## src/rtl/port_allocator_pkg.sv

```systemverilog
// port_allocator_pkg: flit types, port indices and FSM encoding shared by the allocator.
// Consumed by port_allocator and rr_pick5.
package port_allocator_pkg;
    localparam logic [2:0] HEADER = 3'b001;
    localparam logic [2:0] BODY   = 3'b010;
    localparam logic [2:0] TAIL   = 3'b100;
    localparam logic [2:0] L = 3'd0;
    localparam logic [2:0] N = 3'd1;
    localparam logic [2:0] E = 3'd2;
    localparam logic [2:0] W = 3'd3;
    localparam logic [2:0] S = 3'd4;

    typedef enum logic {IDLE, LOCK} state_t;

    function automatic logic [2:0] oh2idx(input logic [4:0] oh);
        oh2idx = '0;
        for (int i = 0; i < 5; i++)
            if (oh[i]) oh2idx = 3'(i);
    endfunction
endpackage

```

## src/rtl/port_allocator_rr_pick5.sv

```systemverilog
// rr_pick5: combinational round-robin pick of one candidate, searching from (ptr+1) mod 5.
module rr_pick5
    import port_allocator_pkg::*;
(
    input  logic [4:0] cand,
    input  logic [2:0] ptr,
    output logic [4:0] win
);
    logic [2:0] idx;

    // Walk from lowest to highest priority so the nearest candidate overwrites the rest.
    always_comb begin
        win = '0;
        idx = '0;
        for (int k = 5; k >= 1; k--) begin
            idx = 3'((32'(ptr) + k) % 5);
            if (cand[idx]) win = 5'(1) << idx;
        end
    end
endmodule

```

## src/rtl/port_allocator.sv

```systemverilog
// port_allocator: wormhole output-port allocator, round-robin over five input ports.
// Optional stall watchdog with pkt_err under macro PORT_ALLOC_TIMEOUT_EN.
module port_allocator
    import port_allocator_pkg::*;
#(
    parameter int LEN_W   = 12,
    parameter int TIMEOUT = 255
) (
    input  logic               clk,
    input  logic               rst,
    input  logic [4:0]         req,
    input  logic [14:0]        flit_id,
    input  logic [5*LEN_W-1:0] length,
    input  logic               down_ready,
    output logic [4:0]         grant,
    output logic               busy
`ifdef PORT_ALLOC_TIMEOUT_EN
    ,
    output logic               pkt_err
`endif
);
    state_t state, state_n;
    logic [2:0] win, rr_ptr, pidx;
    logic [LEN_W-1:0] cnt;
    logic [LEN_W-1:0] lens [5];
    logic [2:0] ftype [5];
    logic [4:0] cand, pick;
    logic go, last, abort;

    for (genvar i = 0; i < 5; i++) begin : g_port
        assign lens[i]  = length[LEN_W*i +: LEN_W];
        assign ftype[i] = flit_id[3*i +: 3];
        assign cand[i]  = req[i] && ftype[i] == HEADER;
    end

    rr_pick5 u_pick (.cand(cand), .ptr(rr_ptr), .win(pick));

    assign pidx  = oh2idx(pick);
    assign go    = !rst && state == LOCK && req[win] && down_ready;
    assign grant = go ? 5'(1) << win : '0;
    assign busy  = state == LOCK;
    assign last  = cnt == LEN_W'(1) || ftype[win] == TAIL;

`ifdef PORT_ALLOC_TIMEOUT_EN
    localparam int SW = $clog2(TIMEOUT + 1);
    logic [SW-1:0] stall;

    assign abort = state == LOCK && !go && stall == SW'(TIMEOUT - 1);

    always_ff @(posedge clk) begin
        stall   <= (rst || state_n != LOCK || go) ? '0 : stall + 1'b1;
        pkt_err <= !rst && abort;
    end
`else
    assign abort = 1'b0;
`endif

    always_comb begin
        state_n = state;
        state_n = (state == IDLE) ? (|cand ? LOCK : IDLE)
                                  : ((go && last) || abort ? IDLE : LOCK);
    end

    always_ff @(posedge clk) begin
        if (rst) begin
            state  <= IDLE;
            rr_ptr <= 3'd4;
            win    <= '0;
            cnt    <= '0;
        end else begin
            state <= state_n;
            if (state == IDLE && |cand) begin
                win <= pidx;
                cnt <= (lens[pidx] == '0) ? LEN_W'(1) : lens[pidx];
            end else if (go && cnt > LEN_W'(1)) begin
                cnt <= cnt - 1'b1;
            end
            if (state == LOCK && state_n == IDLE) rr_ptr <= win;
        end
    end
endmodule

```

## config.mk

```make
export PLATFORM = asap7
export DESIGN_NAME = port_allocator
export DESIGN_NICKNAME = d
export VERILOG_FILES = /design/src/rtl/port_allocator_pkg.sv /design/src/rtl/port_allocator_rr_pick5.sv /design/src/rtl/port_allocator.sv
export SDC_FILE = /design/constraint.sdc
export NUM_CORES = 1
export LEC_CHECK = 0
export BUFFER_PORTS_ARGS = -buffer_cell BUFx2_ASAP7_75t_R
export CORE_ASPECT_RATIO = 1.5
export CORE_MARGIN = 1
export CORE_UTILIZATION = 40
export CORNER = BC
export CTS_CLUSTER_DIAMETER = 40
export DETAILED_ROUTE_END_ITERATION = 7
export PLACE_DENSITY = 0.65
export SLEW_MARGIN = 10
export SYNTH_ARGS = -nofsm -noshare
export SYNTH_HDL_FRONTEND = slang
export SYNTH_SLANG_ARGS = --single-unit
```

## constraint.sdc

```tcl
# times in ps, capacitances in fF
create_clock -name clk -period 950 [get_ports clk]
set_input_delay 142.5 -clock clk [delete_from_list [all_inputs] [get_ports clk]]
set_output_delay 142.5 -clock clk [all_outputs]
set_load 2 [all_outputs]
```

==> results by stage, run 1 <==
Synth:
- Counting flops with an async set or reset pin after synthesis yields a share of 0%.
- After technology mapping, the gate count stands at ~350.
- Each instance of the synthesized netlist takes up on average 0.111 sq um.
- The number of different library cells in the post-synthesis netlist is 47.
- The predominant post-synthesis flop cell is DFFHQNx1_ASAP7_75t_R.
- The largest area contributor in the netlist is DFFHQNx1_ASAP7_75t_R.
- Sorting the synthesized cells by how often they occur yields 36 x INVx1_ASAP7_75t_R, 32 x AND3x1_ASAP7_75t_R, 26 x AND2x2_ASAP7_75t_R.
- After synthesis, the cell types taking the most area are DFFHQNx1_ASAP7_75t_R 14%, AND3x1_ASAP7_75t_R 7.2%, AND2x2_ASAP7_75t_R 5.9%, OA21x2_ASAP7_75t_R 5.8%, OA211x2_ASAP7_75t_R 5.7%.
- The share of the synthesized area in the top cell type is 14.3%.
- The warning count from the yosys run is 1.
- The flip-flop and latch count after synthesis is 19.
- The synthesized net count is 432.
- In the post-synthesis netlist, the cell with the most instances is INVx1_ASAP7_75t_R.
- After synthesis, flip-flops and latches occupy between 10% and 20% of the total area.
- The cell area after technology mapping is 38.8 sq um.

Timing:
- The final count of negative-setup-slack endpoints is 0.
- Derived from the worst setup path, the maximum achievable clock frequency is 2.27 GHz.
- Setup repair after global routing left no endpoint under its margin.
- After layout, the worst path uses a little under half of the clock period.
- Headroom to the max-slew limit came out at about two thirds.
- At the pin with the least slew margin, the transition time is 103 ps.
- The worst clock skew is 2.97 ps.
- The worst path in the final design needs a cycle of 440 ps, including I/O delays and setup.
- The count of final hold-check violations is 0.
- Summed over all failing endpoints, the final setup total negative slack is 0 ps.
- The count of pins over their slew limit was 0.

Place:
- The final HPWL from detailed placement is 914 um.
- At the end of routability-driven placement, the weighted congestion stood at 0.593.
- In this run the tool buffered the top-level ports with 88 buffer cells.

Route:
- The first routing iteration left approximately 120 violations.
- The first detailed-routing pass ran for 4 iterations.
- For this block, wires on M2 add up to between 300 and 400 um.
- The sum of M4 wire segment lengths after detailed routing is 69 um.
- The M3 wire length is 588 um.
- The average wire per standard cell is 2.10 um.
- The number of vias per cell after detailed routing is 7.18.
- Wires add up to around 1100 um.
- After detailed routing, no signal wire sits above M5.
- The residual antenna-violating net count after detailed routing is 0.
- Detailed routing inserted a total of around 3700 vias.
- For this run, design rule violations remaining after detail routing come to 0.

Worst setup path:
- The cell family contributing the most delay on the critical path is compound AO/OA/AOI/OAI gates.
- For this design, the slowest cell found on the critical path is AOI21x1_ASAP7_75t_R.
- The stage delay of the slowest cell on the critical path is 47 ps.
- The worst setup path is launched from a primary input.
- Together, buffers and inverters on the worst path number 2.
- The critical path goes through BUFx2 -> INVx1 -> AND4x1 -> AND3x1 -> NOR3x1 -> AO21x2 -> AO221x1 -> AOI21x1 -> NAND2x1 -> AO221x2 -> AO32x1 -> OR4x1 -> AOI221x1.
- Data on the critical path arrives at its endpoint at 467 ps.
- Along the worst path, the maximum fanout reaches 18.
- The required time at the endpoint of the critical path is 977 ps.
- The worst setup path is captured at a flop.
- The critical path in this run is classified as in2reg.

Cells and area:
- For this run, the post-layout net count is 511.
- The layout has 574 filler cells.
- The core occupancy in the finished layout is roughly half.
- 0 antenna diodes ended up in the layout.
- In the final layout, the share of cells above drive strength 1 is a little under half.
- Relative to the synthesized area, the layout overhead comes to 20.5%.

Clock tree:
- The clock passes through at most 2 buffers.
- The source-to-sink clock delay at the later pin of the worst-skew pair is 40 ps.
- The number of cells upsized or downsized after cts is 0.
- Clock tree synthesis inserted a total of 3 buffers.
- The count of H-tree levels built during CTS is 1.
- TritonCTS built the clock tree.
- The clock transition time at the flip-flop clock pins of the worst setup and hold paths is 19 ps.
- The post-CTS setup-driven buffer insertion count is 0.
- The clock root buffer master is BUFx4_ASAP7_75t_R.
- The count of clock tree sinks is 19.
- After clock tree synthesis, the flow added hold-fix buffers numbering 0.

Die:
- The die boundary height is roughly 14 um.
- The horizontal extent of the die is around 10 um.
- The count of pins on the block boundary is 89.
- The die covers around 140 sq um.
- After floorplanning, the core was sized to cover 94.9 sq um.
- The initial standard-cell utilization of the core is 40.8%.
- The standard-cell row count is 44.

Global routing:
- The global-route wire length before repair is about 1700 um.
- Summed over all layers, the global routing overflow is 0.
- Entering global routing, the biggest net connects 19 pins.
- In the global route stage, overall resource usage came out at 9.34%.
- The number of global-route vias before repair is 3718.

Power:
- In this run the static leakage power is 31.8 nW.
- The worst voltage drop across the vdd grid is 870 uV.
- The cell area power density is 2880 nW/um^2.

Flow run:
- Across the run, the number of max-cap violations was 0.

Worst hold path:
- The worst hold path belongs to the class reg2reg.

Status:
- The flow ran to the end, and the final reports show no timing, DRC or antenna violations.
==> state kept, by name (all words and copies together), names as in the netlist <==
name,flops
win,3
rr_ptr,3
busy,1
cnt,12
==> final cells by class <==
cell class | instances | area [sq um] | share of cell area [%]
Clock buffer | 4 | 0.744 | 1.59
Inverter | 38 | 1.79 | 3.84
Multi-Input combinational cell | 278 | 29.7 | 63.5
Sequential cell | 19 | 5.54 | 11.9
Tap cell | 88 | 2.57 | 5.49
Timing Repair Buffer | 88 | 6.42 | 13.7
==> layout by cell type (no fill, tap or decap), types with 4 or more instances in the layout <==
cell type	synthesis	final
AO221x1_ASAP7_75t_R	8	8
OR3x1_ASAP7_75t_R	21	21
AND3x1_ASAP7_75t_R	32	32
OA211x2_ASAP7_75t_R	19	19
BUFx2_ASAP7_75t_R	3	88
AND2x2_ASAP7_75t_R	26	26
NAND2x1_ASAP7_75t_R	25	25
NOR2x1_ASAP7_75t_R	6	6
AND4x1_ASAP7_75t_R	9	9
AO32x1_ASAP7_75t_R	5	5
DFFHQNx1_ASAP7_75t_R	19	19
INVx1_ASAP7_75t_R	36	36
AO21x1_ASAP7_75t_R	24	24
OR4x1_ASAP7_75t_R	11	11
OR3x4_ASAP7_75t_R	4	4
AO221x2_ASAP7_75t_R	5	5
AOI21x1_ASAP7_75t_R	14	14
OA21x2_ASAP7_75t_R	22	22
OA22x2_ASAP7_75t_R	5	5
==> routing by layer <==
metal,up-vias,track usage [%]
M7,-,0
M6,0,0
M5,0,4.51
M4,87,1.08
M3,224,21.7
M2,1918,17.5
M1,1468,-
==> report_power, final <==
part           leakage [nW]  internal, W  switching, W
clock                 0.685    0.0000216     0.0000109
combinational          28.0    0.0000347     0.0000286
sequential             3.06    0.0000346    0.00000427
total                  31.8    0.0000908     0.0000438
==> through the flow <==
step                      std cells  hold slack [ps]  worst slack (ps)  total power, W  cell area, sq um
after floorplan                 349             45.8               519       0.0000911              38.8
after global placement          511             49.2               480        0.000103              46.0
after detailed placement        511             48.7               475        0.000103              46.0
after CTS                       515             49.4               514        0.000134              46.7
after global routing            515             49.7               499        0.000138              46.7
final                           515             49.1               510        0.000135              46.7
==> logic make-up after synthesis <==
logic type	after synthesis	share of synthesized area, %
simple gates	151	36.8
compound gates	121	37.2
flops	19	14.3
buf+inv	52	9.18
xor+xnor	6	2.52
==> worst min-delay path, stage by stage, from the launching register on <==
cell                  delay [ps]
DFFHQNx1_ASAP7_75t_R          39
AO221x1_ASAP7_75t_R           16
AOI21x1_ASAP7_75t_R            7
==> final timing paths <==
check / start / endpoint / slack [ps] / cells after the start
worst min register to register: cnt[11] / cnt[11] / 49 / 2
worst min-delay path: cnt[11] / cnt[11] / 49 / 2
worst max-delay path: flit_id[8] / cnt[0] / 510 / 13
worst max register to register: rr_ptr[1] / cnt[0] / 550 / 12
Note: power is estimated with default switching activity, not from simulation.
==> run 2: changes to the inputs <==
--- a/config.mk
+++ b/config.mk
@@ -5,6 +5,7 @@
 export SDC_FILE = /design/constraint.sdc
 export NUM_CORES = 1
 export LEC_CHECK = 0
+export ABC_AREA = 1
 export BUFFER_PORTS_ARGS = -buffer_cell BUFx2_ASAP7_75t_R
 export CORE_ASPECT_RATIO = 1.5
 export CORE_MARGIN = 1
@@ -12,7 +13,6 @@
 export CORNER = BC
 export CTS_CLUSTER_DIAMETER = 40
 export DETAILED_ROUTE_END_ITERATION = 7
-export PLACE_DENSITY = 0.65
 export SLEW_MARGIN = 10
 export SYNTH_ARGS = -nofsm -noshare
 export SYNTH_HDL_FRONTEND = slang
==> constraint.sdc (replaced) <==
# times in ps, capacitances in fF
create_clock -name clk -period 460 [get_ports clk]
set_input_delay 69 -clock clk [delete_from_list [all_inputs] [get_ports clk]]
set_output_delay 69 -clock clk [all_outputs]
set_load 2 [all_outputs]
==> results by stage, run 2 <==
Worst setup path:
- The required time at the endpoint of the critical path is 491 ps.
- The slowest stage of the critical path belongs to the cell DFFHQNx1_ASAP7_75t_R.
- The critical path class is reg2reg.
- Of all nets on the critical path, the largest fanout is 10.
- The cell repeated most along the worst path is OAI21x1_ASAP7_75t_R.
- In this design, the stage delay of the slowest critical-path cell is 65 ps.
- The internal reg-to-reg setup slack is 65 ps.
- The startpoint identified for the worst register-to-register timing path is rr_ptr[1].
- Data arrives at the worst endpoint at ~430 ps.
- Walking the worst path, the cells encountered are INVx4 -> OAI21x1 -> AND2x4 -> INVx3 -> OAI21x1 -> OAI21x1 -> AO32x1 -> AND2x2 -> INVx1 -> BUFx3 -> AOI21x1 -> NAND3x1 -> NOR3x1 -> OAI21x1 -> AOI21x1.
- The most critical setup path has its startpoint at rr_ptr[1].
- The number of cells on the worst reg-to-reg path is 15.
- The termination of the worst setup path is cnt[0].
- STA classifies the critical path startpoint as a flop.
- STA classifies the critical path endpoint as a flop.
- The capture instance of the worst register-to-register path is cnt[0].

Clock tree:
- The tree built by TritonCTS fans out to 19 sinks.
- The count of H-tree levels built during CTS is 1.
- TritonCTS built the clock tree.
- The hold buffer count at CTS is 0.
- The clock root buffer master is BUFx4_ASAP7_75t_R.
- Clock-pin slew was measured on the worst setup and hold paths at around 18 ps.
- The number of buffers between clock root and the deepest sink is 2.
- The post-CTS setup-driven buffer insertion count is 0.
- The number of cells upsized or downsized after cts is 0.
- Counting the buffers created by CTS gives 3.
- The source-to-sink clock delay at the later pin of the worst-skew pair is 39 ps.

Worst hold path:
- The min-delay analysis places its worst path in the category in2reg.
- The startpoint identified for the worst hold timing path is rst.

Cells and area:
- For this run, the post-layout net count is 606.
- Leaving out fill and tap cells, the most frequent cell in the layout is BUFx2_ASAP7_75t_R.
- From synthesis to final layout, the design area changed by 19.6%.
- The most flop-heavy register is cnt.
- In the layout the commonest cells are 88 x BUFx2_ASAP7_75t_R, 71 x NAND2x1_ASAP7_75t_R, 58 x INVx1_ASAP7_75t_R.
- The total inserted antenna cells is 0.
- The final-layout fill cell count is 675.
- In the final layout, the multi-input gates occupy 35.7 sq um.
- The finished layout holds 618 standard cells, fillers aside.
- The register cell area after layout is roughly 5.5 sq um.
- In the final layout, the registers with the most flip-flops are cnt: 12 flops, rr_ptr: 3 flops, win: 3 flops.
- The flip-flop count of the largest register, all copies and words added is 12.
- The fraction of layout cells with a size suffix above 1 is 31.6%.

Synth:
- The gate count after technology mapping is 437.
- In this run, distinct cell masters in the synthesized netlist total 37.
- Counting every net in the synthesized netlist gives 520.
- The largest area contributor in the netlist is NAND2x1_ASAP7_75t_R.
- Summed over its instances, the top area cell type makes up a little over an eighth of the synthesized netlist area.
- The post-synthesis adder-cell area fraction is 0%.
- The most frequent cell after synthesis is NAND2x1_ASAP7_75t_R.
- The fraction of registers with async set or reset after synthesis is 0%.
- The synthesized design contains 19 register bits.
- For this run, the number of Yosys warnings is 1.
- The cell area that synthesis handed to floorplanning was 45.7 sq um.
- After Yosys synthesis, XOR and XNOR cells account for 2.49% of the synthesized area.
- The average cell area after synthesis is roughly 0.10 sq um.
- The commonest cells after synthesis are 71 x NAND2x1_ASAP7_75t_R, 58 x INVx1_ASAP7_75t_R, 48 x NOR2x1_ASAP7_75t_R.
- The synthesized netlist devotes 35.5% of its cell area to compound gates.
- The combinational family with the most area after synthesis is simple AND/OR/NAND/NOR gates.
- By area the synthesized netlist is led by NAND2x1_ASAP7_75t_R 14%, DFFHQNx1_ASAP7_75t_R 12%, OAI21x1_ASAP7_75t_R 10%, NOR2x1_ASAP7_75t_R 9.2%, AOI21x1_ASAP7_75t_R 7.9%.
- The synthesized-area fraction occupied by and/or/nand/nor cells is 40.2%.
- In the synthesized netlist the dominant register cell turns out to be DFFHQNx1_ASAP7_75t_R.
- The share of the Yosys chip area taken by registers is 12.1%.

Place:
- In this run the tool buffered the top-level ports with 88 buffer cells.
- The final HPWL from detailed placement is between 1000 and 1500 um.
- The placed cell count is 614.
- The congestion estimate from routability-driven global placement came to 0.569.

Flow run:
- Max-cap violations in this run came to 0.

Route:
- The first routing iteration left 59 violations.
- The detailed-route wire length is 1170 um.
- The M2 wire length is 381 um.
- In the routed layout, each cell is associated on average with a via count of 6.55.
- The sum of M4 wire segment lengths after detailed routing is 57 um.
- The residual antenna-violating net count after detailed routing is 0.
- The total number of vias is around 4000.
- The average wire per standard cell is 1.90 um.
- The number of remaining DRC errors is 0.
- The routed design uses 655 um of M3 wire.
- The detailed-router iteration count before antenna repair is 4.

Die:
- The initial standard-cell utilization of the core is 40.6%.
- The floorplan has 48 rows.
- The horizontal extent of the die is about 11 um.
- In this run the count of I/O pins placed on the die edge is 89.
- In this run the standard cell core region covers 113 sq um.
- The area of the die is 162 sq um.
- The die boundary height is 15.1 um.

Global routing:
- The global-route wire length before repair is 1870 um.
- The number of global-route vias before repair is 4082.
- The overflow left after global routing is 0.
- Entering global routing, the biggest net connects 21 pins.
- For this run, the total global-route usage over all layers was measured as approximately 9%.

Timing:
- Setup violations remaining at the end of the flow were counted as 0.
- Setup repair after global routing left no endpoint under its margin.
- Clock skew on the completed layout was measured at ~1.7 ps.
- Static timing analysis puts the maximum clock frequency at between 2 and 3 GHz.
- After layout, the minimum clock period comes to 395 ps.
- The final clock period utilization by the worst path is around 86%.
- The actual transition at the worst max-transition pin is between 80 and 90 ps.
- The count of pins over their slew limit came to 0.
- The total negative slack for setup checks is 0 ps.
- The count of final hold-check violations was 0.
- Hold is met by 43.1 ps.
- The worst pin sits at a relative slew slack of 72.4%.

Power:
- Power spread over the standard cell area amounts to around 5500 nW/um^2.
- The design draws ~0.0003 W.
- In this run the static leakage power is 34.4 nW.
- VDD sags by at most 1390 uV.

Status:
- The run finished with clean final reports.
[run 2: where the power goes]
group	internal [W]	leakage (nW)	switching [W]	total, W
logic	0.0000773	30.8	0.0000886	0.000166
clock network	0.0000303	0.457	0.0000224	0.0000527
registers	0.0000725	3.05	0.00000912	0.0000816
total	0.000180	34.4	0.000120	0.000300
[run 2: worst min path at each step]
stage,cells after the start,endpoint
finish,2,cnt[0]
global route,2,cnt[2]
CTS,2,cnt[2]
floorplan,2,cnt[6]
global placement,2,cnt[7]
detailed placement,2,cnt[10]
[run 2: layer usage]
| metal | vias to the layer above | GRT usage (%) | share of wire, % |
|---|---|---|---|
| M1 | 1633 | - | - |
| M2 | 2157 | 16.7 | 32 |
| M3 | 180 | 21.3 | 56 |
| M4 | 75 | 1.08 | 4.9 |
| M5 | 0 | 3.81 | 6.7 |
| M6 | 0 | 0 | 0 |
| M7 | - | 0 | 0 |
[run 2: cell families after synthesis]
group	Yosys count
xor+xnor	7
flops	19
simple gates	194
compound gates	138
buf+inv	79
[run 2: metrics by stage]
step                cell area, sq um  worst slack, ps  utilization (%)
floorplan                       45.7             91.2                -
global placement                54.1             54.4             48.0
detailed placement              54.1             49.5             48.0
CTS                             54.6             66.9             48.5
global route                    54.6             51.5             48.5
finish                          54.6             64.8             48.5
[run 2: area by class of cell]
type	instances	area share (%)
inverter	65	5.50
sequential	19	10.1
multi-input combinational	339	65.4
timing repair buffer	95	12.9
clock buffer	4	0.987
tap	96	5.12
[run 2: worst max-delay path: cells and delay by family, from the launching register on]
family / cells / cell delay [ps]
compound gates: 7 / 133
buf+inv: 4 / 105
simple gates: 4 / 77
flops: 1 / 65
==> run 3: changes to the inputs <==
--- a/config.mk
+++ b/config.mk
@@ -5,7 +5,6 @@
 export SDC_FILE = /design/constraint.sdc
 export NUM_CORES = 1
 export LEC_CHECK = 0
-export ABC_AREA = 1
 export BUFFER_PORTS_ARGS = -buffer_cell BUFx2_ASAP7_75t_R
 export CORE_ASPECT_RATIO = 1.5
 export CORE_MARGIN = 1
@@ -13,6 +12,7 @@
 export CORNER = BC
 export CTS_CLUSTER_DIAMETER = 40
 export DETAILED_ROUTE_END_ITERATION = 7
+export PLACE_DENSITY = 0.65
 export SLEW_MARGIN = 10
 export SYNTH_ARGS = -nofsm -noshare
 export SYNTH_HDL_FRONTEND = slang
==> results by stage, run 3 (synthesis results as in run 1) <==
Status:
- The run finished with clean final reports.

Timing:
- The total negative slack for setup checks is 0 ps.
- In this run the tightest slew margin relative to its limit is just under 70%.
- Setup violations remaining at the end of the flow were counted as 0.
- The count of final hold-check violations came to 0.
- The count of pins over their slew limit is 0.
- Setup repair after global routing left no endpoint under its margin.
- The least setup slack across all paths after layout is slightly above 60 ps.
- Based on the critical path, the design can be clocked at up to 2.51 GHz.
- For the final database, setup skew stands at 2.44 ps.
- The final clock period utilization by the worst path is about 86%.
- At the pin with the least slew margin, the transition time is 102 ps.
- The minimum clock period after layout is 398 ps.

Place:
- The number of port buffers is 88.
- The congestion estimate from routability-driven global placement came to 0.594.
- Prior to clock tree synthesis, the placed netlist has a worst setup slack of roughly 60 ps.
- The instance area after placement is 46.0 sq um.
- The final HPWL from detailed placement is roughly 910 um.

Worst setup path:
- The setup path with the least slack is of type reg2reg.
- STA puts the critical path data required time at 487 ps.
- Traced cell by cell, the critical path runs through INVx1 -> AND3x1 -> OR2x2 -> AO221x2 -> AND2x2 -> AO221x1 -> AOI21x1 -> NAND2x1 -> AO221x2 -> AO32x1 -> OR4x1 -> AOI221x1.
- The startpoint kind of the worst setup timing path is a flop.
- The cell family contributing the most delay on the critical path is compound AO/OA/AOI/OAI gates.
- STA classifies the critical path endpoint as a flop.
- The count of buffer and inverter cells on the critical path is 1.
- The critical-path maximum fanout is 18.
- In this design, the critical path's most frequently occurring cell is AO221x2_ASAP7_75t_R.
- The slowest stage of the critical path is the DFFHQNx1_ASAP7_75t_R cell.
- The stage delay of the slowest cell on the critical path is 67 ps.
- The signal arrival time at the worst endpoint is 425 ps.

Cells and area:
- The register with the most flip-flops in the layout has 12 of them.
- The final-layout fill cell count is about 560.
- In the layout the commonest cells are 88 x BUFx2_ASAP7_75t_R, 36 x INVx1_ASAP7_75t_R, 32 x AND3x1_ASAP7_75t_R.
- The most common cell after layout, fill and taps aside is BUFx2_ASAP7_75t_R.
- After the last flow step, the layout net total stands at 511.
- Summing all non-filler instances in the final layout gives an area of between 40 and 50 sq um.
- The most flop-heavy register is cnt.
- The largest registers in the layout are cnt: 12 flops, rr_ptr: 3 flops, win: 3 flops.
- The layout overhead on the synthesized area is 20.5%.
- The fraction of layout cells with a size suffix above 1 is 46.8%.
- The total inserted antenna cells is 0.

Power:
- Summed over all cells, the static leakage comes to 31.8 nW.
- The worst voltage drop across the vdd grid is roughly 2200 uV.
- The cell area power density is 5950 nW/um^2.

Route:
- The residual antenna-violating net count after detailed routing is 0.
- Across all layers, the routed design uses 3763 vias.
- After detailed routing, the average wire length per cell comes to 2.10 um.
- The detailed-route wire length is roughly 1100 um.
- After detailed routing, the number of vias per cell comes to 7.31.
- The detailed-router iteration count before antenna repair is 4.
- For this block, the initial DRC count from the detailed router was 115.
- The number of remaining DRC errors is 0.

Die:
- The horizontal extent of the die is 10.0 um.
- The initial utilization of the core area, before any placement, comes to 40.8%.
- The die covers around 140 sq um.
- 89 I/O pins were placed.
- The area of the core region is 94.9 sq um.
- The standard-cell row count is 44.
- The die is 14.1 um tall.

Clock tree:
- The hold buffer count at CTS is 0.
- The post-CTS setup-driven buffer insertion count is 0.
- TritonCTS created 3 clock buffers.
- Counting every sink on the clock net gives 19.
- The number of cells upsized or downsized after cts is 0.
- The tree is rooted in a BUFx4_ASAP7_75t_R.
- The CTS tree is done.
- The count of H-tree levels built during CTS is 1.
- The later pin in the worst-skew pair is clocked with a latency of roughly 40 ps.
- Clock-pin slew was measured on the worst setup and hold paths at 18 ps.
- The number of buffers between clock root and the deepest sink is 2.

Global routing:
- The largest net degree at the start of global routing is 19.
- For this run the aggregate overflow at the end of global routing stands at 0.
- The number of global-route vias before repair is 3710.
- The global-route wire length before repair is 1660 um.
- In the global route stage, overall resource usage came out at 9.23%.

Flow run:
- Max-cap violations in this run came to 0.

Worst hold path:
- The type of the tightest min-delay check is in2reg.
[run 3: cell count changes in the layout (fill, tap and decap cells not counted), moves of 7 or more]
| cell | delta |
|---|---|
| AO21x1_ASAP7_75t_R | +8 |
| INVx1_ASAP7_75t_R | -22 |
| OAI21x1_ASAP7_75t_R | -39 |
| AOI21x1_ASAP7_75t_R | -17 |
| NAND2x1_ASAP7_75t_R | -46 |
| OA211x2_ASAP7_75t_R | +15 |
| AND2x2_ASAP7_75t_R | +11 |
| BUFx3_ASAP7_75t_R | -7 |
| OR4x1_ASAP7_75t_R | +11 |
| NOR2x1_ASAP7_75t_R | -42 |
| AO221x1_ASAP7_75t_R | +7 |
| OR3x1_ASAP7_75t_R | +20 |
[run 3: power breakdown]
group | total, W | internal [W] | switching, W | leakage [nW]
Sequential | 0.0000802 | 0.0000714 | 0.00000880 | 3.06
Clock | 0.0000670 | 0.0000445 | 0.0000225 | 0.685
Combinational | 0.000131 | 0.0000716 | 0.0000590 | 28.0
Total | 0.000278 | 0.000188 | 0.0000903 | 31.8
[run 3: path summary, 6_finish.rpt]
kind | depth (start not counted) | slack (ps) | from | end
hold reg to reg | 2 | 49 | cnt[11] | cnt[11]
setup / recovery | 12 | 62 | rr_ptr[1] | cnt[0]
setup reg to reg | 12 | 62 | rr_ptr[1] | cnt[0]
hold / removal | 2 | 48 | rst | cnt[11]
[run 3: area by class of cell]
type | count | area, sq um | share of cell area, %
Sequential cell | 19 | 5.54 | 11.9
Clock buffer | 4 | 0.744 | 1.59
Tap cell | 88 | 2.57 | 5.49
Inverter | 38 | 1.79 | 3.84
Timing Repair Buffer | 88 | 6.42 | 13.7
Multi-Input combinational cell | 278 | 29.7 | 63.5
[run 3: worst register-to-register path, stage by stage, from the launching register on]
cell	delay (ps)
DFFHQNx1_ASAP7_75t_R	67
INVx1_ASAP7_75t_R	37
AND3x1_ASAP7_75t_R	23
OR2x2_ASAP7_75t_R	21
AO221x2_ASAP7_75t_R	29
AND2x2_ASAP7_75t_R	20
AO221x1_ASAP7_75t_R	26
AOI21x1_ASAP7_75t_R	47
NAND2x1_ASAP7_75t_R	22
AO221x2_ASAP7_75t_R	31
AO32x1_ASAP7_75t_R	22
OR4x1_ASAP7_75t_R	28
AOI221x1_ASAP7_75t_R	12
[run 3: routing by layer]
| metal | track usage, % | wire, um |
|---|---|---|
| M4 | 1.11 | 80 |
| M2 | 17.1 | 323 |
| M5 | 4.98 | 99 |
| M7 | 0 | 0 |
| M6 | 0 | 0 |
| M3 | 21.1 | 580 |
[run 3: through the flow]
| stage | instances | hold WS, ps | util (%) | total power [W] |
|---|---|---|---|---|
| floorplan | 349 | 45.8 | - | 0.000188 |
| global placement | 511 | 49.2 | 48.4 | 0.000212 |
| detailed placement | 511 | 48.4 | 48.4 | 0.000212 |
| CTS | 515 | 47.8 | 49.2 | 0.000277 |
| global route | 515 | 49.1 | 49.2 | 0.000285 |
| finish | 515 | 47.9 | 49.2 | 0.000278 |
